### src/rtl/cpu_dmem_arbiter.sv
// ---------------------------------------------------------------------------
// cpu_dmem_arbiter
// Two-port arbiter/sequencer for the shared 16-bit Wishbone data-memory bus.
//   Port 0: execute-stage stores (including both halves of split .l stores).
//   Port 1: memory-stage loads (wins ties; it holds the older instruction).
// A locked beat keeps the bus in HOLD so the second half of a 32-bit access
// cannot be interleaved with the other port. A watchdog aborts slaves that
// never acknowledge.
// ---------------------------------------------------------------------------
module cpu_dmem_arbiter #(
  parameter int TIMEOUT = 16
) (
  input  logic        clk_i,
  input  logic        rst_i,

  // Port 0: execute-stage stores
  input  logic        m0_cyc_i,
  input  logic        m0_stb_i,
  input  logic        m0_we_i,
  input  logic [1:0]  m0_sel_i,
  input  logic [31:0] m0_adr_i,
  input  logic [15:0] m0_dat_i,
  input  logic        m0_lock_i,
  output logic        m0_ack_o,
  output logic        m0_err_o,
  output logic [15:0] m0_dat_o,

  // Port 1: memory-stage loads
  input  logic        m1_cyc_i,
  input  logic        m1_stb_i,
  input  logic        m1_we_i,
  input  logic [1:0]  m1_sel_i,
  input  logic [31:0] m1_adr_i,
  input  logic [15:0] m1_dat_i,
  input  logic        m1_lock_i,
  output logic        m1_ack_o,
  output logic        m1_err_o,
  output logic [15:0] m1_dat_o,

  // Shared Wishbone master
  output logic        wb_cyc_o,
  output logic        wb_stb_o,
  output logic        wb_we_o,
  output logic [1:0]  wb_sel_o,
  output logic [31:0] wb_adr_o,
  output logic [15:0] wb_dat_o,
  input  logic [15:0] wb_dat_i,
  input  logic        wb_ack_i,

  // Pipeline stall
  output logic        stall_o
);

  typedef enum logic [1:0] {
    ST_IDLE = 2'b00,
    ST_BUSY = 2'b01,
    ST_HOLD = 2'b10
  } state_t;

  // Last watchdog count value tolerated without an ack.
  localparam logic [7:0] LP_WDOG_LAST = 8'(TIMEOUT - 1);

  // -------------------------------------------------------------------------
  // State and registered outputs
  // -------------------------------------------------------------------------
  state_t      r_state;
  logic        r_owner;
  logic        r_granted;
  logic [7:0]  r_wdog;

  logic        r_wb_cyc;
  logic        r_wb_stb;
  logic        r_wb_we;
  logic [1:0]  r_wb_sel;
  logic [31:0] r_wb_adr;
  logic [15:0] r_wb_dat;

  logic        r_m0_err;
  logic        r_m1_err;

  // -------------------------------------------------------------------------
  // Request decode and port selection
  // -------------------------------------------------------------------------
  logic        w_req0;
  logic        w_req1;
  logic        w_busy;
  logic        w_pick;        // port whose request fields are looked at
  logic        w_pick_cyc;
  logic        w_pick_stb;
  logic        w_pick_we;
  logic [1:0]  w_pick_sel;
  logic [31:0] w_pick_adr;
  logic [15:0] w_pick_dat;
  logic        w_pick_lock;
  logic        w_any_req;
  logic        w_wdog_expired;

  assign w_req0         = m0_cyc_i & m0_stb_i;
  assign w_req1         = m1_cyc_i & m1_stb_i;
  assign w_any_req      = w_req0 | w_req1;
  assign w_busy         = (r_state == ST_BUSY);
  assign w_wdog_expired = (r_wdog == LP_WDOG_LAST);

  // In IDLE the arbitration winner is selected (port 1 on a tie);
  // otherwise the current owner's request fields are selected.
  always_comb begin
    w_pick = r_owner;
    if (r_state == ST_IDLE) begin
      w_pick = w_req1;
    end else begin
      w_pick = r_owner;
    end
  end

  // Mux the selected port's request fields.
  always_comb begin
    w_pick_cyc  = 1'b0;
    w_pick_stb  = 1'b0;
    w_pick_we   = 1'b0;
    w_pick_sel  = 2'b00;
    w_pick_adr  = 32'h0000_0000;
    w_pick_dat  = 16'h0000;
    w_pick_lock = 1'b0;
    if (w_pick) begin
      w_pick_cyc  = m1_cyc_i;
      w_pick_stb  = m1_stb_i;
      w_pick_we   = m1_we_i;
      w_pick_sel  = m1_sel_i;
      w_pick_adr  = m1_adr_i;
      w_pick_dat  = m1_dat_i;
      w_pick_lock = m1_lock_i;
    end else begin
      w_pick_cyc  = m0_cyc_i;
      w_pick_stb  = m0_stb_i;
      w_pick_we   = m0_we_i;
      w_pick_sel  = m0_sel_i;
      w_pick_adr  = m0_adr_i;
      w_pick_dat  = m0_dat_i;
      w_pick_lock = m0_lock_i;
    end
  end

  // -------------------------------------------------------------------------
  // Sequencer: arbitration, beat latching, lock hold, watchdog abort
  // -------------------------------------------------------------------------
  // Single FSM block owning all state and every registered bus output.
  always_ff @(posedge clk_i or posedge rst_i) begin
    if (rst_i) begin
      r_state   <= ST_IDLE;
      r_owner   <= 1'b0;
      r_granted <= 1'b0;
      r_wdog    <= 8'd0;
      r_wb_cyc  <= 1'b0;
      r_wb_stb  <= 1'b0;
      r_wb_we   <= 1'b0;
      r_wb_sel  <= 2'b00;
      r_wb_adr  <= 32'h0000_0000;
      r_wb_dat  <= 16'h0000;
      r_m0_err  <= 1'b0;
      r_m1_err  <= 1'b0;
    end else begin
      // Error flags are single-cycle pulses.
      r_m0_err <= 1'b0;
      r_m1_err <= 1'b0;

      case (r_state)
        ST_IDLE: begin
          if (w_any_req) begin
            r_owner   <= w_req1;
            r_granted <= 1'b1;
            r_wdog    <= 8'd0;
            r_wb_cyc  <= 1'b1;
            r_wb_stb  <= 1'b1;
            r_wb_we   <= w_pick_we;
            r_wb_sel  <= w_pick_sel;
            r_wb_adr  <= w_pick_adr;
            r_wb_dat  <= w_pick_dat;
            r_state   <= ST_BUSY;
          end else begin
            r_granted <= 1'b0;
            r_wb_cyc  <= 1'b0;
            r_wb_stb  <= 1'b0;
            r_state   <= ST_IDLE;
          end
        end

        ST_BUSY: begin
          if (wb_ack_i) begin
            // Ack beats the watchdog when both land in the same cycle.
            if (w_pick_lock) begin
              r_wb_stb <= 1'b0;
              r_state  <= ST_HOLD;
            end else begin
              r_wb_cyc  <= 1'b0;
              r_wb_stb  <= 1'b0;
              r_granted <= 1'b0;
              r_state   <= ST_IDLE;
            end
          end else if (w_wdog_expired) begin
            if (r_owner) begin
              r_m1_err <= 1'b1;
            end else begin
              r_m0_err <= 1'b1;
            end
            r_wb_cyc  <= 1'b0;
            r_wb_stb  <= 1'b0;
            r_granted <= 1'b0;
            r_state   <= ST_IDLE;
          end else begin
            r_wdog  <= r_wdog + 8'd1;
            r_state <= ST_BUSY;
          end
        end

        ST_HOLD: begin
          if (w_pick_cyc && w_pick_stb) begin
            // Second half of a locked access: new beat, same owner.
            r_wdog   <= 8'd0;
            r_wb_stb <= 1'b1;
            r_wb_we  <= w_pick_we;
            r_wb_sel <= w_pick_sel;
            r_wb_adr <= w_pick_adr;
            r_wb_dat <= w_pick_dat;
            r_state  <= ST_BUSY;
          end else if (!w_pick_cyc) begin
            r_wb_cyc  <= 1'b0;
            r_wb_stb  <= 1'b0;
            r_granted <= 1'b0;
            r_state   <= ST_IDLE;
          end else begin
            r_state <= ST_HOLD;
          end
        end

        default: begin
          r_wb_cyc  <= 1'b0;
          r_wb_stb  <= 1'b0;
          r_granted <= 1'b0;
          r_state   <= ST_IDLE;
        end
      endcase
    end
  end

  // -------------------------------------------------------------------------
  // Outputs
  // -------------------------------------------------------------------------
  assign wb_cyc_o = r_wb_cyc;
  assign wb_stb_o = r_wb_stb;
  assign wb_we_o  = r_wb_we;
  assign wb_sel_o = r_wb_sel;
  assign wb_adr_o = r_wb_adr;
  assign wb_dat_o = r_wb_dat;
  assign m0_err_o = r_m0_err;
  assign m1_err_o = r_m1_err;

  // Read data is shared; each consumer qualifies it with its own ack.
  assign m0_dat_o = wb_dat_i;
  assign m1_dat_o = wb_dat_i;

  // Acks pass through combinationally, only to the granted owner in BUSY.
  assign m0_ack_o = wb_ack_i & r_granted & ~r_owner & w_busy;
  assign m1_ack_o = wb_ack_i & r_granted &  r_owner & w_busy;

  // Stall while any requester has a beat that is not completing this cycle.
  assign stall_o = (w_req0 & ~(w_busy & ~r_owner & wb_ack_i)) |
                   (w_req1 & ~(w_busy &  r_owner & wb_ack_i));

endmodule

### config.mk
export PLATFORM = ihp-sg13g2
export DESIGN_NAME = cpu_dmem_arbiter
export DESIGN_NICKNAME = d
export VERILOG_FILES = /design/src/rtl/cpu_dmem_arbiter.sv
export SDC_FILE = /design/constraint.sdc
export NUM_CORES = 1
export LEC_CHECK = 0
export ABC_AREA = 1
export BUFFER_PORTS_ARGS = -buffer_cell sg13g2_buf_2
export CAP_MARGIN = 20
export CORE_MARGIN = 20
export CORE_UTILIZATION = 47
export CTS_CLUSTER_SIZE = 8
export DETAILED_ROUTE_END_ITERATION = 8
export GPL_TIMING_DRIVEN = 0
export PLACE_DENSITY = 0.87
export SYNTH_ARGS = -nofsm -noshare
export SYNTH_HDL_FRONTEND = slang
export SYNTH_SLANG_ARGS = --single-unit
### constraint.sdc
create_clock -name clk_i -period 2 [get_ports clk_i]
set_input_delay 0.1 -clock clk_i [delete_from_list [all_inputs] [get_ports clk_i]]
set_output_delay 0.1 -clock clk_i [all_outputs]
set_load 0.02 [all_outputs]
### ihp-sg13g2_excerpts/config.mk
# From ihp-sg13g2/config.mk (excerpt)
# A value set with ?= is a default, which the design's own settings replace.
export DONT_USE_CELLS += \
sg13g2_lgcp_1 \
sg13g2_sighold \
sg13g2_slgcp_1 \
sg13g2_dfrbp_2
export CORE_MARGIN ?= 17.5
export PLACE_DENSITY ?= 0.65
export MIN_ROUTING_LAYER    ?= Metal2
export MAX_ROUTING_LAYER    ?= Metal5
### ihp-sg13g2_excerpts/tech.lef
# From ihp-sg13g2/lef/sg13g2_tech.lef (excerpt)
LAYER Metal1
  TYPE ROUTING ;
  DIRECTION HORIZONTAL ;
  PITCH 0.42 ;
  WIDTH 0.16 ;
END Metal1
LAYER Metal2
  TYPE ROUTING ;
  DIRECTION VERTICAL ;
  PITCH 0.48 ;
  WIDTH 0.20 ;
END Metal2
LAYER Metal3
  TYPE ROUTING ;
  DIRECTION HORIZONTAL ;
  PITCH 0.42 ;
  WIDTH 0.20 ;
END Metal3
LAYER Metal4
  TYPE ROUTING ;
  DIRECTION VERTICAL ;
  PITCH 0.48 ;
  WIDTH 0.20 ;
END Metal4
LAYER Metal5
  TYPE ROUTING ;
  DIRECTION HORIZONTAL ;
  PITCH 0.42 ;
  WIDTH 0.20 ;
END Metal5
# From ihp-sg13g2/lef/sg13g2_stdcell.lef (excerpt)
SITE CoreSite
  CLASS CORE ;
  SIZE 0.48 BY 3.78 ;
END CoreSite
### ihp-sg13g2_excerpts/setRC.tcl
# From ihp-sg13g2/setRC.tcl (excerpt)
# kohm/um and pF/um, for estimates until the routed wires are extracted.
set_layer_rc -layer Metal2 -resistance 2.53519E-03 -capacitance 1.69121E-04
set_layer_rc -layer Metal3 -resistance 1.54329E-03 -capacitance 1.82832E-04
set_layer_rc -layer Metal4 -resistance 6.31424E-04 -capacitance 1.66454E-04
set_layer_rc -layer Metal5 -resistance 6.84051E-04 -capacitance 8.57431E-05
set_wire_rc -signal -resistance 2.07259E-03 -capacitance 1.73072E-04
set_wire_rc -clock -resistance 2.48603E-03 -capacitance 1.44812E-04
### ihp-sg13g2_excerpts/cells.lib
/* Parts of the Liberty data used for synthesis and timing (excerpt, values as in the source). It
   holds, for a selection of cell families, the type with the most total area after synthesis of run
   1. It also covers part of the worst setup path after synthesis of run 1. Delay tables are given
   for some arcs of that path, cut to the rows and columns near its slews and loads. Of an arc's
   conditions, only those that set its delay on the path are kept. The other tables are samples, cut
   to their first index points. Other cells, attributes and tables are omitted. */
/* ihp-sg13g2/lib/sg13g2_stdcell_typ_1p20V_25C.lib */
library (sg13g2_stdcell_typ_1p20V_25C) {
  delay_model : table_lookup;
  capacitive_load_unit (1,pf);
  leakage_power_unit : "1pW";
  time_unit : "1ns";
  voltage_unit : "1V";
  input_threshold_pct_fall : 50;
  input_threshold_pct_rise : 50;
  nom_temperature : 25;
  nom_voltage : 1.2;
  output_threshold_pct_fall : 50;
  output_threshold_pct_rise : 50;
  slew_lower_threshold_pct_fall : 20;
  slew_lower_threshold_pct_rise : 20;
  slew_upper_threshold_pct_fall : 80;
  slew_upper_threshold_pct_rise : 80;
  operating_conditions (sg13g2_stdcell_typ_1p20V_25C) {
    process : 1;
    temperature : 25;
    voltage : 1.2;
  }
  power_lut_template (POWER_7x7ds1) {
    variable_1 : input_transition_time;
    variable_2 : total_output_net_capacitance;
  }
  lu_table_template (TIMING_DELAY_7x7ds1) {
    variable_1 : input_net_transition;
    variable_2 : total_output_net_capacitance;
  }
  power_lut_template (passive_POWER_7x1ds1) {
    variable_1 : input_transition_time;
  }
  cell (sg13g2_a21oi_1) {
    area : 9.072;
    cell_leakage_power : 114.477;
    pin (Y) {
      direction : "output";
      function : "!((A1*A2)+B1)";
      max_capacitance : 0.3;
    }
    pin (A1) {
      direction : "input";
      capacitance : 0.00301392;
      rise_capacitance : 0.00298592;
      fall_capacitance : 0.00304192;
    }
    pin (A2) {
      direction : "input";
      capacitance : 0.00304949;
      rise_capacitance : 0.00309582;
      fall_capacitance : 0.00300316;
    }
    pin (B1) {
      direction : "input";
      capacitance : 0.00287829;
      rise_capacitance : 0.0029488;
      fall_capacitance : 0.00280779;
    }
  }
  cell (sg13g2_a21oi_2) {
    area : 14.5152;
    pin (Y) {
      direction : "output";
      function : "!((A1*A2)+B1)";
      max_capacitance : 0.6;
      timing () {
        related_pin : "B1";
        timing_sense : negative_unate;
        timing_type : combinational;
        when : "(A1 * !A2)";
        cell_fall (TIMING_DELAY_7x7ds1) {
          index_1 ("0.0186, 0.0966");
          index_2 ("0.001, 0.0468");
          values ( \
            "0.0200406, 0.0739098", \
            "0.0394624, 0.119988" \
          );
        }
      }
    }
    pin (A1) {
      direction : "input";
      capacitance : 0.00581304;
      rise_capacitance : 0.00575811;
      fall_capacitance : 0.00586796;
    }
    pin (A2) {
      direction : "input";
      capacitance : 0.00608028;
      rise_capacitance : 0.00617136;
      fall_capacitance : 0.0059892;
    }
    pin (B1) {
      direction : "input";
      capacitance : 0.00564011;
      rise_capacitance : 0.00578165;
      fall_capacitance : 0.00549856;
    }
  }
  cell (sg13g2_buf_8) {
    area : 23.5872;
    pin (X) {
      direction : "output";
      function : "A";
      max_capacitance : 2.4;
      timing () {
        related_pin : "A";
        timing_sense : positive_unate;
        timing_type : combinational;
        cell_fall (TIMING_DELAY_7x7ds1) {
          index_1 ("0.0186, 0.0966");
          index_2 ("0.001, 0.1872, 0.312");
          values ( \
            "0.0630408, 0.128584, 0.164302", \
            "0.100198, 0.166951, 0.202729" \
          );
        }
      }
    }
    pin (A) {
      direction : "input";
      capacitance : 0.00856578;
      rise_capacitance : 0.00870885;
      fall_capacitance : 0.00842272;
    }
  }
  cell (sg13g2_dfrbpq_1) {
    area : 48.9888;
    cell_leakage_power : 510.516;
    pin (Q) {
      direction : "output";
      function : "IQ";
      max_capacitance : 0.3;
      timing () {
        related_pin : "CLK";
        timing_sense : non_unate;
        timing_type : rising_edge;
        cell_rise (TIMING_DELAY_7x7ds1) {
          index_1 ("0.0186, 0.0966");
          index_2 ("0.001, 0.0234, 0.039");
          values ( \
            "0.156312, 0.221556, 0.264872", \
            "0.193883, 0.259702, 0.303134" \
          );
        }
      }
    }
    pin (CLK) {
      direction : "input";
      capacitance : 0.00276968;
      rise_capacitance : 0.00296935;
      fall_capacitance : 0.00253673;
      internal_power () {
        rise_power (passive_POWER_7x1ds1) {
          index_1 ("0.0186, 0.0966, 0.174");
          values ( \
            "0.0110468, 0.0106605, 0.0106869" \
          );
        }
      }
    }
    pin (D) {
      direction : "input";
      capacitance : 0.00141962;
      rise_capacitance : 0.00140953;
      fall_capacitance : 0.00142972;
    }
    pin (RESET_B) {
      direction : "input";
      capacitance : 0.00508666;
      rise_capacitance : 0.00509659;
      fall_capacitance : 0.00507838;
    }
    ff (IQ,IQN) {
      clear : "RESET_B'";
      clocked_on : "CLK";
      next_state : "D";
    }
  }
  cell (sg13g2_inv_4) {
    area : 10.8864;
    pin (Y) {
      direction : "output";
      function : "!(A)";
      max_capacitance : 1.2;
      timing () {
        related_pin : "A";
        timing_sense : negative_unate;
        timing_type : combinational;
        cell_fall (TIMING_DELAY_7x7ds1) {
          index_1 ("0.0966, 0.174");
          index_2 ("0.001, 0.0936");
          values ( \
            "0.0319803, 0.117677", \
            "0.0399339, 0.151627" \
          );
        }
      }
    }
    pin (A) {
      direction : "input";
      capacitance : 0.0112211;
      rise_capacitance : 0.0114223;
      fall_capacitance : 0.0110198;
    }
  }
  cell (sg13g2_nand2_2) {
    area : 10.8864;
    pin (Y) {
      direction : "output";
      function : "!(A*B)";
      max_capacitance : 0.6;
      timing () {
        related_pin : "A";
        timing_sense : negative_unate;
        timing_type : combinational;
        cell_rise (TIMING_DELAY_7x7ds1) {
          index_1 ("0.0186, 0.0966, 0.174");
          index_2 ("0.001, 0.0468");
          values ( \
            "0.0204448, 0.0866931", \
            "0.0389719, 0.129352", \
            "0.0479238, 0.162963" \
          );
        }
      }
    }
    pin (A) {
      direction : "input";
      capacitance : 0.00559162;
      rise_capacitance : 0.00568422;
      fall_capacitance : 0.00549903;
    }
    pin (B) {
      direction : "input";
      capacitance : 0.00571313;
      rise_capacitance : 0.00595231;
      fall_capacitance : 0.00547395;
    }
  }
  cell (sg13g2_nand2b_1) {
    area : 9.072;
    cell_leakage_power : 128.618;
    pin (Y) {
      direction : "output";
      function : "!(!A_N*B)";
      max_capacitance : 0.3;
    }
    pin (A_N) {
      direction : "input";
      capacitance : 0.00224218;
      rise_capacitance : 0.0022721;
      fall_capacitance : 0.00221226;
    }
    pin (B) {
      direction : "input";
      capacitance : 0.00302537;
      rise_capacitance : 0.00314371;
      fall_capacitance : 0.00290704;
    }
  }
  cell (sg13g2_nor2_2) {
    area : 10.8864;
    pin (Y) {
      direction : "output";
      function : "!(A+B)";
      max_capacitance : 0.3;
      timing () {
        related_pin : "A";
        timing_sense : negative_unate;
        timing_type : combinational;
        cell_rise (TIMING_DELAY_7x7ds1) {
          index_1 ("0.0186, 0.0966");
          index_2 ("0.001, 0.0234");
          values ( \
            "0.0393946, 0.106203", \
            "0.0627281, 0.136898" \
          );
        }
      }
    }
    pin (A) {
      direction : "input";
      capacitance : 0.00580332;
      rise_capacitance : 0.0057576;
      fall_capacitance : 0.00584904;
    }
    pin (B) {
      direction : "input";
      capacitance : 0.00560432;
      rise_capacitance : 0.00575112;
      fall_capacitance : 0.00545751;
    }
  }
  cell (sg13g2_o21ai_1) {
    area : 9.072;
    cell_leakage_power : 126.64;
    pin (Y) {
      direction : "output";
      function : "!((A1+A2)*B1)";
      max_capacitance : 0.3;
      internal_power () {
        related_pin : "B1";
        rise_power (POWER_7x7ds1) {
          index_1 ("0.0186, 0.0966");
          index_2 ("0.001, 0.0234, 0.039");
          values ( \
            "0.00172614, 0.00224959, 0.00224182", \
            "0.00156982, 0.00200902, 0.00204874" \
          );
        }
      }
    }
    pin (A1) {
      direction : "input";
      capacitance : 0.00337155;
      rise_capacitance : 0.00346418;
      fall_capacitance : 0.00327892;
    }
    pin (A2) {
      direction : "input";
      capacitance : 0.0033406;
      rise_capacitance : 0.00352754;
      fall_capacitance : 0.00315366;
    }
    pin (B1) {
      direction : "input";
      capacitance : 0.00320963;
      rise_capacitance : 0.00329962;
      fall_capacitance : 0.00311964;
    }
  }
}
* Word level (Yosys, flattened, before mapping) *
Index checks and enable logic that the tools add are counted.
Widths: inputs -> output; s select.

storage, ports and cells
  register bits = 66
  bits of input ports = 127
  output and inout bits = 90
  logic and storage cells = 101

operators by class
  $add $sub $neg = 1
  eq/ne operators = 12
  muxes and demuxes = 50
  bitwise operators = 18
  reduce and logical (&&, ||, !) cells = 9

operators with widths
  operator             number
  $mux 32              3
  $pmux 32 s2          1
  $mux 16              3
  $mux 8               4
  $pmux 16 s2          1
  $mux 1               25
  $pmux 8 s3           1
  $mux 2               7
  $and 1x1->1          13
  $ne 2x2->1 const B   6
  $add 8x1->8 const B  1
  $eq 8x4->1 const B   1
  $ne 3x3->1 const B   2
  $pmux 1 s3           2
  $pmux 2 s3           1
  $reduce_and 5->1     1
  $pmux 2 s2           1
  $reduce_and 2->1     2
  $reduce_and 4->1     1
  $ne 3x2->1 const B   1
  $not 1->1            3
  $reduce_and 3->1     1
  $reduce_bool 3->1    1
  $eq 2x1->1 const B   1
  other kinds (6)      7

* Logic depth before layout (Yosys ltp) *
Gate-level depths: netlist of run 1.

  depth after elaboration = 6
  gate-level depth with buffers = 11
  mapped depth without buffers = 10

* Least setup slack after synthesis of run 1 *
Ideal clock, no wire load.

  path type = register to register
  start = register r_owner
  end = register r_wb_adr[0] (netlist: wb_adr_o[0])
  setup time = 0.123 ns
  arrival = 0.941 ns
  data required time = 1.877 ns
  slack = 0.936 ns
  cell stages (with the launch flop) = 12
  buffers on the path = 2
  clock period less this slack = 1.064 ns
  cells stage by stage = dfrbpq_1 > inv_4 > nor2_2 > inv_2 > nor2_2 > nor2_1 > nand2_2 > nand2_2 > buf_8 > buf_8 > nor2_2 > a21oi_2

between the ends
  cells in the longest elaborated chain, start to end = 5
  elaborated cells between the ends (all ways) = 10
  those cells by class = eq/ne: 1; mux: 7; reduce/logical: 2

RTL lines
  what                        RTL line  text
  start, declared             67        logic r_owner;
  start signal, assigned      169       r_owner <= w_req1;
  $mux 1 *                    108       if (r_state == ST_IDLE) begin
  $mux 1                      124       if (w_pick) begin
  $logic_and 1x1->1           216       if (w_pick_cyc && w_pick_stb) begin
  $ne 2x2->1 (no line)        n/a
  $reduce_and 3->1 (no line)  n/a
  end signal, assigned        176       r_wb_adr <= w_pick_adr;
  end signal, assigned        222       r_wb_adr <= w_pick_adr;
  end, declared               75        logic [31:0] r_wb_adr;

Mark *: on every way between the ends. The rest lies on a longest branch, timed or not. The select of a mux whose other input is x is not followed.
A chain may end at the register's enable or synchronous reset.

* Final worst setup path of run 1 *
  start = register r_owner
  end = register r_wb_adr[2] (netlist: wb_adr_o[2])

Same word-level chain as after synthesis.

* Use of the excerpt's cells after synthesis of run 1 *
cells by type
  cell type                      number  area (µm²)
  dfrbpq_1                       66      3233.3
  o21ai_1                        56      508.0
  nand2b_1                       54      489.9
  a21oi_1                        44      399.2
  buf_8                          7       165.1
  nor2_2                         14      152.4
  nand2_2                        13      141.5
  a21oi_2                        8       116.1
  inv_4                          1       10.9
  types not in the excerpt (16)  169     1342.7
  total                          432     6559.1

* Cell delays on the worst setup path before layout of run 1 *
Ideal clock, no wire load.

start of the path
  path type = register to register
  clock arrival at the launching flip-flop = 0.0000 ns

arc by arc
  cell type  arc     edge in and out  slew at the input (ns)  output load (pF)  arc delay (ns)  output arrival (ns)
  dfrbpq_1   CLK->Q  rise->rise       0.0000                  0.0235            0.2128          0.2128
  inv_4      A->Y    rise->fall       0.1036                  0.0180            0.0489          0.2617
  nor2_2     A->Y    fall->rise       0.0339                  0.0173            0.0936          0.3553
  inv_2      A->Y    rise->fall       0.0900                  0.0138            0.0553          0.4106
  nor2_2     B->Y    fall->rise       0.0391                  0.0065            0.0540          0.4646
  nor2_1     A->Y    rise->fall       0.0482                  0.0055            0.0470          0.5116
  nand2_2    A->Y    fall->rise       0.0360                  0.0260            0.0637          0.5753
  nand2_2    A->Y    rise->fall       0.0682                  0.0187            0.0851          0.6604
  buf_8      A->X    fall->fall       0.0737                  0.0645            0.1120          0.7723
  buf_8      A->X    fall->fall       0.0409                  0.0489            0.0906          0.8629
  nor2_2     B->Y    fall->rise       0.0343                  0.0058            0.0504          0.9133
  a21oi_2    B1->Y   rise->fall       0.0482                  0.0014            0.0280          0.9413

at the end point
  arrival = 0.9413 ns
  data required time = 1.8770 ns
  slack = 0.9357 ns

==> results.md, run 1 <==
* Run status: complete, but fails checks
* Violated checks: fanout limit
* Part of the total power dissipated in sequential elements at 42.9%
* Critical path fanouts, max at 8
* Final antenna diode count at 0
* Dominant combinational cell family by area after synthesis: simple AND/OR/NAND/NOR gates
* Time the worst path needs with I/O delays and setup at 1.73 ns
* Reg clk slew, reported paths at 0.03 ns
* Initial Utilization at 49.2%
* Register bit count reported by yosys at 66
* DRC violations left at 0
* Placement row count at 30
* Largest net degree at the start of global routing at 17
* Grt ovf at 0
* Count leader, synth: sg13g2_dfrbpq_1
* Kind of end point of the critical path: flop
* Area of the mapped netlist at 6560 um2
* Max-Cap Viols at 0
* Die area at 25000 um2
* Share of layout cells above drive strength 1 at 38.6%
* Number of max-fanout violations in the final report at 1
* Vias after detailed routing at 4003
* Vias in the first global route at 4124
* Gpl congestion at 0.614
* Worst setup path category: reg2reg
* Peak supply drop at 9220 uV
* Least-Margin Pin Slew at 0.266 ns
* Count of yosys warnings during synthesis at 1
* Worst path arrival time at 1.94 ns
* Die Ht at 158 um
* Startpoint types: flop
* Utilization of the core after routing at 71.0%
* Post-Syn Area per Cell at 15.2 um2
* Share of total power in the clock network at 16.2%
* Number of nets in the layout at 835
* Family with the most delay on the worst path: buffers and inverters
* Worst R2R Path Depth at 12
* Worst-skew pair later-pin latency at 0.33 ns
* Clk sink count at 66
* Cell type of the slowest stage on the worst timing path: sg13g2_dfrbpq_1
* Leakage component of the power at 318 nW
* DRT antenna net count at 0
* Cell-by-cell trace of the critical path: inv_4, nor2_1, nor3_1, nor2b_2, nand2_2, nand2_2, buf_8, buf_2, buf_8, buf_1, nor2_2, a21oi_2
* Sequential element share of the synthesized area at 49.3%
* Final Hold Violating Endpoints at 0
* Relative max-transition margin at 89.4%
* Initial antenna violation count at 0
* Growth of design area from synthesis to finish at 44.3%
* Die W at 158 um
* Routed wirelength normalized by instance count at 27.3 um
* Setup fix buffers added after clock tree synthesis at 0
* Avg Vias per Cell at 5.56
* I/O pin cnt at 217
* Final HPWL from detailed placement at 15.7 mm
* Worst endpoint required time at 2.21 ns
* Leading post-synthesis cells by cell area: sg13g2_dfrbpq_1 (49%), sg13g2_o21ai_1 (7.7%), sg13g2_nand2b_1 (7.5%), sg13g2_a21oi_1 (6.1%), sg13g2_nor2_1 (5.6%)
* Netlist cell types at 25
* Power spent charging and discharging nets at 0.00216 W
* CTS tree: built
* Total global routing track utilization at 10.5%
* CTS max path bufs at 2
* Path class of the lowest-slack min-delay path: in2reg
* Filler Cell Count at 639
* Mapped Nets at 559
* Sw Share at 34.4%
* Pwr Density at 665 nW/um2
* Summed negative setup slack over all endpoints at 0 ns
* Count of buffers inserted at the top-level ports at 200
* Fraction of power consumed by combinational cells at 40.8%
* Count of TritonRoute iterations in the first routing pass at 4
* Final setup vio count at 0
* Clock root buffer: sg13g2_buf_4
* Achievable Freq at 0.577 GHz
* Area share of the leading cell type in the synthesized netlist at 49.3%
* Share of cell area taken by muxes after synthesis at 0%
* Largest area contributor in the synthesized netlist: sg13g2_dfrbpq_1
* Hold path depth at 3
* Cell internal power dissipation at 0.00413 W
* Count of inserted tapcells at 0
* Setup repair after global routing missed its margin: no
* Final routed wirelength across all metal layers at 19.6 mm
* Clock Skew at 0.00711 ns
* Number of gates on the worst path with buffers counted at 12
* Cts bufs inserted at 17
* Final Cycle Share at 86.7%
* Wire length of the first global-routing pass at 28.8 mm
* Worst stage delay on the critical path at 0.23 ns
* First DRT Iteration DRCs at 244
* Crit path buf inv count at 5
* Compound-cell area share of the yosys netlist at 15.8%
* Synth top cells by count: sg13g2_dfrbpq_1 (66), sg13g2_o21ai_1 (56), sg13g2_nand2b_1 (54)
* Total count of max-transition violations in the final report at 0
* Post-Synthesis Cells at 432
* XOR/XNOR share of the synthesized area at 0%
* Core area at 13300 um2
* Share of synthesized cell area in and, or, nand and nor gates at 25.0%
* Synth Flop Type: sg13g2_dfrbpq_1
* CTS H-Tree Depth at 4
==> what timing repair did <==
action                     CTS  global route
setup endpoints to repair    0            11
hold endpoints to repair    19             5
resized for setup            0             1
hold buffers                18             5
==> through the flow <==
stage / cell area [um2] / setup slack (ns) / hold slack [ns] / total power [W] / instances
CTS: 9380 / 0.0997 / 0.00231 / 0.00632 / 715
global route: 9470 / 0.0836 / 0.00328 / 0.00665 / 720
floorplan: 6560 / 0.538 / 0.161 / 0.00423 / 432
finish: 9470 / 0.266 / 0.0134 / 0.00629 / 720
global placement: 8370 / 0.0979 / 0.257 / 0.00504 / 632
detailed placement: 8620 / 0.111 / 0.252 / 0.00526 / 666
==> registers in the layout (all words and copies together) (netlist names) <==
signal	cells
wb_stb_o	1
r_state	2
wb_adr_o	32
wb_dat_o	16
wb_sel_o	2
r_wdog	8
r_owner	1
m1_err_o	1
m0_err_o	1
wb_cyc_o	1
wb_we_o	1
==> cell families (layout without fill, tap and decap cells) <==
kind of cell / after synthesis / in the layout
buffers and inverters: 72 / 360
AOI/OAI and AO/OA: 109 / 109
and+or+nand+nor: 185 / 185
DFF: 66 / 66
==> path summary, 6_finish.rpt <==
path,slack (ns),start,end
setup reg to reg,0.27,r_owner$_DFFE_PP0P_,wb_adr_o[2]$_DFFE_PP0P_
hold / removal,0.01,m0_dat_i[4],wb_dat_o[4]$_DFFE_PP0P_
min in group asynchronous,0.20,rst_i,wb_dat_o[7]$_DFFE_PP0P_
hold reg to reg,0.30,wb_stb_o$_DFFE_PP0P_,wb_stb_o$_DFFE_PP0P_
max in group asynchronous,1.22,rst_i,wb_adr_o[1]$_DFFE_PP0P_
setup / recovery,0.27,r_owner$_DFFE_PP0P_,wb_adr_o[2]$_DFFE_PP0P_
==> layout make-up <==
| cell class | count | area, um2 | share of cell area [%] |
|---|---|---|---|
| clock buffers | 17 | 392 | 4.14 |
| plain buffers | 56 | 548 | 5.79 |
| repair buffers | 257 | 2440 | 25.8 |
| clock inverters | 14 | 76.2 | 0.805 |
| multi-input cells | 294 | 2680 | 28.3 |
| flip-flops and latches | 66 | 3230 | 34.2 |
| inverters | 16 | 99.8 | 1.05 |
==> power groups by stage <==
stage	combinational [W]	clock [W]	sequential, W
floorplan	0.00127	0	0.00296
global placement	0.00234	0	0.00270
detailed placement	0.00254	0	0.00272
CTS	0.00257	0.00104	0.00271
global route	0.00282	0.00109	0.00274
finish	0.00257	0.00102	0.00270
==> cells in the final DEF (no fill, tap or decap), types with 23 or more instances in the layout <==
master / count
sg13g2_a21oi_1: 44
sg13g2_o21ai_1: 56
sg13g2_nand2b_1: 54
sg13g2_dfrbpq_1: 66
sg13g2_buf_1: 73
sg13g2_dlygate4sd3_1: 23
sg13g2_nand2_1: 23
sg13g2_buf_2: 208
sg13g2_inv_1: 25
sg13g2_nor2_1: 51
sg13g2_buf_8: 23
==> metal layers <==
metal / global-route usage [%] / wire length, um / share of wire [%]
Metal2: 27.5 / 10700 / 54
Metal5: 0 / 0 / 0
Metal3: 15.4 / 8070 / 41
Metal4: 0.501 / 888 / 4.5
==> worst min-delay path, cell delays in order <==
cell and delay [ns]:
sg13g2_buf_2 0.06, sg13g2_o21ai_1 0.09, sg13g2_a21oi_1 0.06
Note: power is estimated with default switching activity, not from simulation.
==> inputs of run 2 (changes only) <==
Settings changed: CTS_BUF_LIST from default to sg13g2_buf_8 sg13g2_buf_16.
==> run 2 against run 1 <==
Compared with the run above:
- the flow still finishes with violations (fanout limit)
- clock power increased by 69%
- sequential power about the same
- hold slack improved by 0.033 ns
- global-route usage decreased by 0.28 points
- critical path type unchanged
- largest cell class unchanged
==> results.md, run 2 (synthesized netlist as in run 1, its figures left out) <==
* Run status: complete, but fails checks
* Violated checks: fanout limit
* Highest-count cells in the layout ignoring fill and taps: sg13g2_buf_2 (208), sg13g2_buf_1 (73), sg13g2_dfrbpq_1 (66)
* Number of nets in the layout at 813 (-2.6%)
* Startpoint types: flop
* Final antenna diode count at 0 (unchanged)
* Final setup vio count at 0 (unchanged)
* Initial antenna violation count at 0 (unchanged)
* Count of buffers inserted at the top-level ports at 200 (unchanged)
* Achievable Freq at 0.580 GHz (+0.54%)
* Avg Vias per Cell at 5.55 (-0.22%)
* Worst stage delay on the critical path at 0.23 ns (about the same)
* Area taken by flip-flops and latches at 3230 um2 (unchanged)
* Core area at 13300 um2 (unchanged)
* Die W at 158 um (unchanged)
* Vias in the first global route at 4026 (-2.4%)
* Crit path buf inv count at 5 (unchanged)
* Worst endpoint required time at 2.17 ns (-0.04 ns)
* Worst-skew pair later-pin latency at 0.29 ns (-0.04 ns)
* Initial Utilization at 49.2% (unchanged)
* Share of layout cells above drive strength 1 at 39.8% (+1.2 points)
* Largest net degree at the start of global routing at 17 (unchanged)
* Die area at 25000 um2 (unchanged)
* Worst setup path category: reg2reg
* Placement row count at 30 (unchanged)
* Number of max-fanout violations in the final report at 1 (unchanged)
* Cts bufs inserted at 17 (unchanged)
* Kind of end point of the critical path: flop
* Most frequent standard cell in the layout excluding fill and tap cells: sg13g2_buf_2
* Worst path arrival time at 1.89 ns (-0.05 ns)
* Final HPWL from detailed placement at 15.7 mm (unchanged)
* DRC violations left at 0 (unchanged)
* I/O pin cnt at 217 (unchanged)
* Max-Cap Viols at 0 (unchanged)
* Final Hold Violating Endpoints at 0 (unchanged)
* Total count of max-transition violations in the final report at 0 (unchanged)
* CTS max path bufs at 2 (unchanged)
* Setup repair after global routing missed its margin: no
* Filler Cell Count at 655 (+2.5%)
* Setup slack of the critical path after layout at 0.275 ns (+0.00931 ns)
* Cell type of the slowest stage on the worst timing path: sg13g2_buf_1
* Summed negative setup slack over all endpoints at 0 ns (unchanged)
* Worst slack after detailed placement at 0.111 ns (unchanged)
* Cell-by-cell trace of the critical path: inv_4, nor2_1, nor3_1, nor2b_2, nand2_2, nand2_2, buf_8, buf_2, buf_8, buf_1, nor2_2, a21oi_2
* Relative max-transition margin at 89.6% (+0.19 points)
* Leakage component of the power at 316 nW (-0.41%)
* Grt ovf at 0 (unchanged)
* Footprint of the multi-input gates at 2680 um2 (unchanged)
* Time the worst path needs with I/O delays and setup at 1.73 ns (-0.00930 ns)
* Die Ht at 158 um (unchanged)
* Total global routing track utilization at 10.2% (-0.28 points)
* Family with the most delay on the worst path: buffers and inverters
* CTS tree: built
* Count of TritonRoute iterations in the first routing pass at 4 (unchanged)
* Vias after detailed routing at 3872 (-3.3%)
* Critical path fanouts, max at 8 (unchanged)
* Count of inserted tapcells at 0 (unchanged)
* Growth of design area from synthesis to finish at 44.3% (about the same)
* Clk sink count at 66 (unchanged)
* Gpl congestion at 0.614 (unchanged)
* Least-Margin Pin Slew at 0.261 ns (-0.00475 ns)
* Largest register FFs at 32 (unchanged)
* Wire length of the first global-routing pass at 28.0 mm (-2.9%)
* CTS H-Tree Depth at 4 (unchanged)
* Clock root buffer: sg13g2_buf_8
* First DRT Iteration DRCs at 241 (-1.2%)
* Reg clk slew, reported paths at 0.03 ns (about the same)
* Peak supply drop at 7870 uV (-15%)
* Clock Skew at 0.00362 ns (-0.00349 ns)
* Final Cycle Share at 86.3% (-0.47 points)
* DRT antenna net count at 0 (unchanged)
* Final routed wirelength across all metal layers at 18.9 mm (-3.9%)
* Routed wirelength normalized by instance count at 27.0 um (-0.91%)
* Pwr Density at 735 nW/um2 (+11%)
* Path class of the lowest-slack min-delay path: in2reg
run 2: area by class of cell:
cell class                      instances  share of cell area (%)
Multi-Input combinational cell        294                    28.3
Inverter                               16                    1.05
Clock inverter                         14                   0.805
Buffer                                 56                    5.79
Clock buffer                           17                    7.92
Sequential cell                        66                    34.2
Timing Repair Buffer                  235                    22.0
run 2: metal layers:
metal / GRT usage, % / routed length, um / vias to the layer above
Metal5: 0 / 0 / -
Metal4: 0.111 / 497 / 0
Metal3: 15.4 / 8000 / 90
Metal2: 26.6 / 10400 / 1811
Metal1: - / - / 1971
run 2: power by group:
part           total, W  internal [W]  switching [W]
sequential      0.00271       0.00251       0.000200
combinational   0.00254      0.000980        0.00156
clock           0.00172       0.00122       0.000499
run 2: path summary, 6_finish.rpt:
path,slack [ns],depth (start not counted),to,startpoint
worst max-delay path,0.28,12,wb_adr_o[3]$_DFFE_PP0P_,r_owner$_DFFE_PP0P_
worst min-delay path,0.05,3,wb_adr_o[20]$_DFFE_PP0P_,m0_adr_i[20]
worst max register to register,0.28,12,wb_adr_o[3]$_DFFE_PP0P_,r_owner$_DFFE_PP0P_
worst min register to register,0.30,2,wb_stb_o$_DFFE_PP0P_,wb_stb_o$_DFFE_PP0P_
max in group asynchronous,1.16,5,wb_dat_o[8]$_DFFE_PP0P_,rst_i
min in group asynchronous,0.27,3,wb_dat_o[7]$_DFFE_PP0P_,rst_i
run 2: what timing repair did:
item | 4_1_cts | 5_1_grt
hold buffers | 1 | 0
endpoints found under the setup margin | 0 | 11
setup buffers | 0 | 0
gates resized for setup | 0 | 1
hold endpoints to repair | 2 | 0
run 2: worst register-to-register path: cells and delay by family, from the launching register on:
kind / cells / stage delay (ns)
compound gates: 1 / 0.06
buf+inv: 5 / 0.69
flops: 1 / 0.22
simple gates: 6 / 0.64
run 2: through the flow:
| stage | hold WS [ns] | util [%] | instance area [um2] | cells | power (W) |
|---|---|---|---|---|---|
| CTS | 0.0255 | 71.0 | 9460 | 698 | 0.00700 |
| finish | 0.0460 | 71.0 | 9460 | 698 | 0.00696 |
| global route | 0.0299 | 71.0 | 9460 | 698 | 0.00733 |
| detailed placement | 0.252 | 64.6 | 8620 | 666 | 0.00526 |
| floorplan | 0.161 | - | 6560 | 432 | 0.00423 |
| global placement | 0.257 | 62.8 | 8370 | 632 | 0.00504 |
==> inputs of run 3 (changes only) <==
Settings changed: ABC_AREA 1 to default, CAP_MARGIN 20 to default, PLACE_DENSITY 0.87 to 0.88.
==> run 3 against run 2 <==
Compared with the run above:
- the run still ends with fanout limit unresolved
- synthesized area shrank 1.0%
- synthesized cell count decreased by 31%
- sequential share of layout area increased by 0.59 points
- sequential cell count stayed put
- wire length shrank 14%
- critical path depth decreased by 1
- global-route usage fell by 1.4 points
- critical endpoint is now wb_dat_o[3]$_DFFE_PP0P_
- combinational power increased by 6%
- utilization down 0.92 points
- fmax is 6.9% lower
==> results.md, run 3 <==
* Run status: complete, but fails checks
* Violated checks: fanout limit
* Die area at 24800 um2 (-0.75%)
* Worst path arrival time at 2.02 ns (+0.13 ns)
* DRC violations left at 0 (unchanged)
* Final setup vio count at 0 (unchanged)
* DRT antenna net count at 0 (unchanged)
* Peak supply drop at 8630 uV (+9.7%)
* Largest net degree at the start of global routing at 17 (unchanged)
* HP Start: m1_dat_i[2]
* Cell internal power dissipation at 0.00533 W (+13%)
* Final Cycle Share at 92.6% (+6.4 points)
* Time the worst path needs with I/O delays and setup at 1.85 ns (+0.128 ns)
* Metal3 routed wirelength at 6.97 mm (-13%)
* Top Layer Used: Metal4
* Number of gates on the worst path with buffers counted at 11 (-1)
* Share of total power in the clock network at 23.6% (-1.0 points)
* Area of the mapped netlist at 6490 um2 (-1.0%)
* Total Metal4 wirelength after detailed routing at 187 um (-62%)
* Sequential element share of the synthesized area at 49.8% (+0.50 points)
* Least-Margin Pin Slew at 0.301 ns (+0.0403 ns)
* Share of layout cells above drive strength 1 at 43.0% (+3.2 points)
* Register bit count reported by yosys at 66 (unchanged)
* Worst stage delay on the critical path at 0.24 ns (about the same)
* Setup fix buffers added after clock tree synthesis at 0 (unchanged)
* Cell type of the slowest stage on the worst timing path: sg13g2_buf_2
* Number of nets in the layout at 666 (-18%)
* Final-layout worst hold slack at 0.0951 ns (+0.0491 ns)
* Crit path buf inv count at 6 (+1)
* Mapped Nets at 424 (-24%)
* Startpoint types: flop
* Worst-skew pair later-pin latency at 0.29 ns (about the same)
* Cell-by-cell trace of the critical path: buf_4, buf_1, mux2_1, nand2b_2, a21oi_2, nor2_2, buf_8, buf_2, buf_16, buf_1, mux2_1
* Part of the total power dissipated in sequential elements at 39.2% (+0.3 points)
* CTS max path bufs at 2 (unchanged)
* Gpl congestion at 0.608 (-1.0%)
* Largest register FFs at 32 (unchanged)
* Netlist cell types at 31 (+24%)
* Initial antenna violation count at 0 (unchanged)
* Summed negative setup slack over all endpoints at 0 ns (unchanged)
* Core area at 13300 um2 (-0.41%)
* Clock root buffer: sg13g2_buf_8
* Achievable Freq at 0.540 GHz (-6.9%)
* Avg Vias per Cell at 5.37 (-3.1%)
* Most frequent standard cell in the layout excluding fill and tap cells: sg13g2_buf_2
* Fraction of power consumed by combinational cells at 37.2% (+0.7 points)
* Worst setup path category: reg2reg
* Clk sink count at 66 (unchanged)
* Post-Synthesis Cells at 297 (-31%)
* Wire length of the first global-routing pass at 23.7 mm (-15%)
* Worst reg2reg endpoint: wb_dat_o[3]$_DFFE_PP0P_
* Worst endpoint required time at 2.16 ns (about the same)
* Cts bufs inserted at 17 (unchanged)
* Setup repair after global routing missed its margin: no
* Count of yosys warnings during synthesis at 1 (unchanged)
* Final antenna diode count at 0 (unchanged)
* Final HPWL from detailed placement at 13.8 mm (-13%)
* Critical path fanouts, max at 8 (unchanged)
* Reg clk slew, reported paths at 0.03 ns (about the same)
* Routed wirelength normalized by instance count at 29.5 um (+9.0%)
* I/O pin cnt at 217 (unchanged)
* Count of TritonRoute iterations in the first routing pass at 5 (+1)
* First DRT Iteration DRCs at 115 (-52%)
* Clock Skew at 0.00208 ns (-0.00154 ns)
* Total count of max-transition violations in the final report at 0 (unchanged)
* Vias in the first global route at 3260 (-19%)
* Power spent charging and discharging nets at 0.00187 W (-17%)
* Synth Flop Type: sg13g2_dfrbpq_1
* Relative max-transition margin at 88.0% (-1.6 points)
* Area share of the leading cell type in the synthesized netlist at 49.8% (+0.50 points)
* Initial Utilization at 48.9% (-0.29 points)
* Path class of the lowest-slack min-delay path: in2reg
* Vias after detailed routing at 2961 (-24%)
* Count of inserted tapcells at 0 (unchanged)
* Final routed wirelength across all metal layers at 16.2 mm (-14%)
* Grt ovf at 0 (unchanged)
* Growth of design area from synthesis to finish at 43.3%
* Routed length on Metal2 at 9.07 mm (-12%)
* Final Hold Violating Endpoints at 0 (unchanged)
* Leading post-synthesis cells by cell area: sg13g2_dfrbpq_1 (50%), sg13g2_mux2_1 (29%), sg13g2_buf_1 (3.7%), sg13g2_buf_16 (3.5%), sg13g2_a21o_1 (1.4%)
* Highest-count cells in the layout ignoring fill and taps: sg13g2_buf_2 (202), sg13g2_mux2_1 (105), sg13g2_dfrbpq_1 (66)
* Leakage component of the power at 341 nW (+7.7%)
* Max-Cap Viols at 0 (unchanged)
* Placement row count at 30 (unchanged)
* Die Ht at 158 um (-0.37%)
* Die W at 158 um (-0.37%)
* Synth top cells by count: sg13g2_mux2_1 (105), sg13g2_dfrbpq_1 (66), sg13g2_buf_1 (33)
* Kind of end point of the critical path: flop
* Hold path depth at 3 (unchanged)
* CTS H-Tree Depth at 4 (unchanged)
* Source of the worst register-to-register timing path: r_owner$_DFFE_PP0P_
* Family with the most delay on the worst path: buffers and inverters
* Largest area contributor in the synthesized netlist: sg13g2_dfrbpq_1
* Register-to-register setup slack at 0.15 ns (-0.13 ns)
* Count leader, synth: sg13g2_mux2_1
* Number of max-fanout violations in the final report at 1 (unchanged)
* Total global routing track utilization at 8.80% (-1.4 points)
* Worst Hold End: wb_dat_o[2]$_DFFE_PP0P_
* Post-Syn Area per Cell at 21.9 um2 (+44%)
* Pwr Density at 773 nW/um2 (+5.2%)
* Sw Share at 25.9% (-6.5 points)
* CTS tree: built
* Worst R2R Path Depth at 11 (-1)
* Filler Cell Count at 572 (-13%)
* Count of buffers inserted at the top-level ports at 200 (unchanged)
* Utilization of the core after routing at 70.0% (-0.92 points)
-- run 3: power by group through the flow --
stage | Sequential, W | Combinational (W) | Clock, W
4_1_cts | 0.00283 | 0.00271 | 0.00172
3_5_place_dp | 0.00283 | 0.00272 | 0
5_1_grt | 0.00287 | 0.00286 | 0.00178
2_1_floorplan | 0.00310 | 0.00157 | 0
3_3_place_gp | 0.00283 | 0.00257 | 0
6_report | 0.00282 | 0.00268 | 0.00170
-- run 3: final cells by class --
cell class | count | area (um2) | area share (%)
timing repair buffer | 223 | 1980 | 21.3
clock inverter | 14 | 76.2 | 0.819
inverter | 5 | 27.2 | 0.293
clock buffer | 17 | 749 | 8.06
sequential | 66 | 3230 | 34.8
multi-input combinational | 180 | 2650 | 28.5
buffer | 46 | 586 | 6.30
-- run 3: how the worst max path moves through the flow --
| stage | to | from | slack [ns] |
|---|---|---|---|
| floorplan | m0_err_o$_DFF_PP0_ | rst_i | 0.54 |
| global placement | r_state[1]$_DFF_PP0_ | rst_i | 0.11 |
| detailed placement | wb_adr_o[10]$_DFFE_PP0P_ | r_owner$_DFFE_PP0P_ | -0.05 |
| CTS | wb_dat_o[3]$_DFFE_PP0P_ | r_owner$_DFFE_PP0P_ | 0.15 |
| global route | wb_adr_o[2]$_DFFE_PP0P_ | r_owner$_DFFE_PP0P_ | 0.03 |
| finish | wb_dat_o[3]$_DFFE_PP0P_ | r_owner$_DFFE_PP0P_ | 0.15 |
-- run 3: timing repair --
action,CTS,global route
hold buffers,0,0
gates resized for setup,1,0
hold endpoints to repair,0,0
endpoints found under the setup margin,39,0
-- run 3: per-stage QoR --
stage	worst slack [ns]	total power (W)	cells	instance area, um2
2_1_floorplan	0.538	0.00467	297	6490
3_3_place_gp	0.114	0.00540	497	8310
3_5_place_dp	-0.0513	0.00555	520	8480
4_1_cts	0.151	0.00725	551	9300
5_1_grt	0.0312	0.00751	551	9300
6_report	0.147	0.00720	551	9300
-- run 3: worst reg2reg max path, stage delays in order (launching register included) --
cell             delay, ns
sg13g2_dfrbpq_1       0.17
sg13g2_buf_4          0.09
sg13g2_buf_1          0.16
sg13g2_mux2_1         0.22
sg13g2_nand2b_2       0.05
sg13g2_a21oi_2        0.06
sg13g2_nor2_2         0.09
sg13g2_buf_8          0.09
sg13g2_buf_2          0.24
sg13g2_buf_16         0.14
sg13g2_buf_1          0.22
sg13g2_mux2_1         0.22
-- run 3: logic make-up after synthesis --
kind of cell / share of synthesized area, %
multiplexers: 29.6
flip-flops: 49.8
buffers and inverters: 9.44
AND/OR/NAND/NOR: 6.82
AO/OA/AOI/OAI: 3.86
XOR/XNOR: 0.447
-- run 3: routing by layer --
layer | vias up | track usage (%)
Metal5 | - | 0
Metal4 | 0 | 0
Metal3 | 41 | 13.8
Metal2 | 1359 | 22.3
Metal1 | 1561 | -
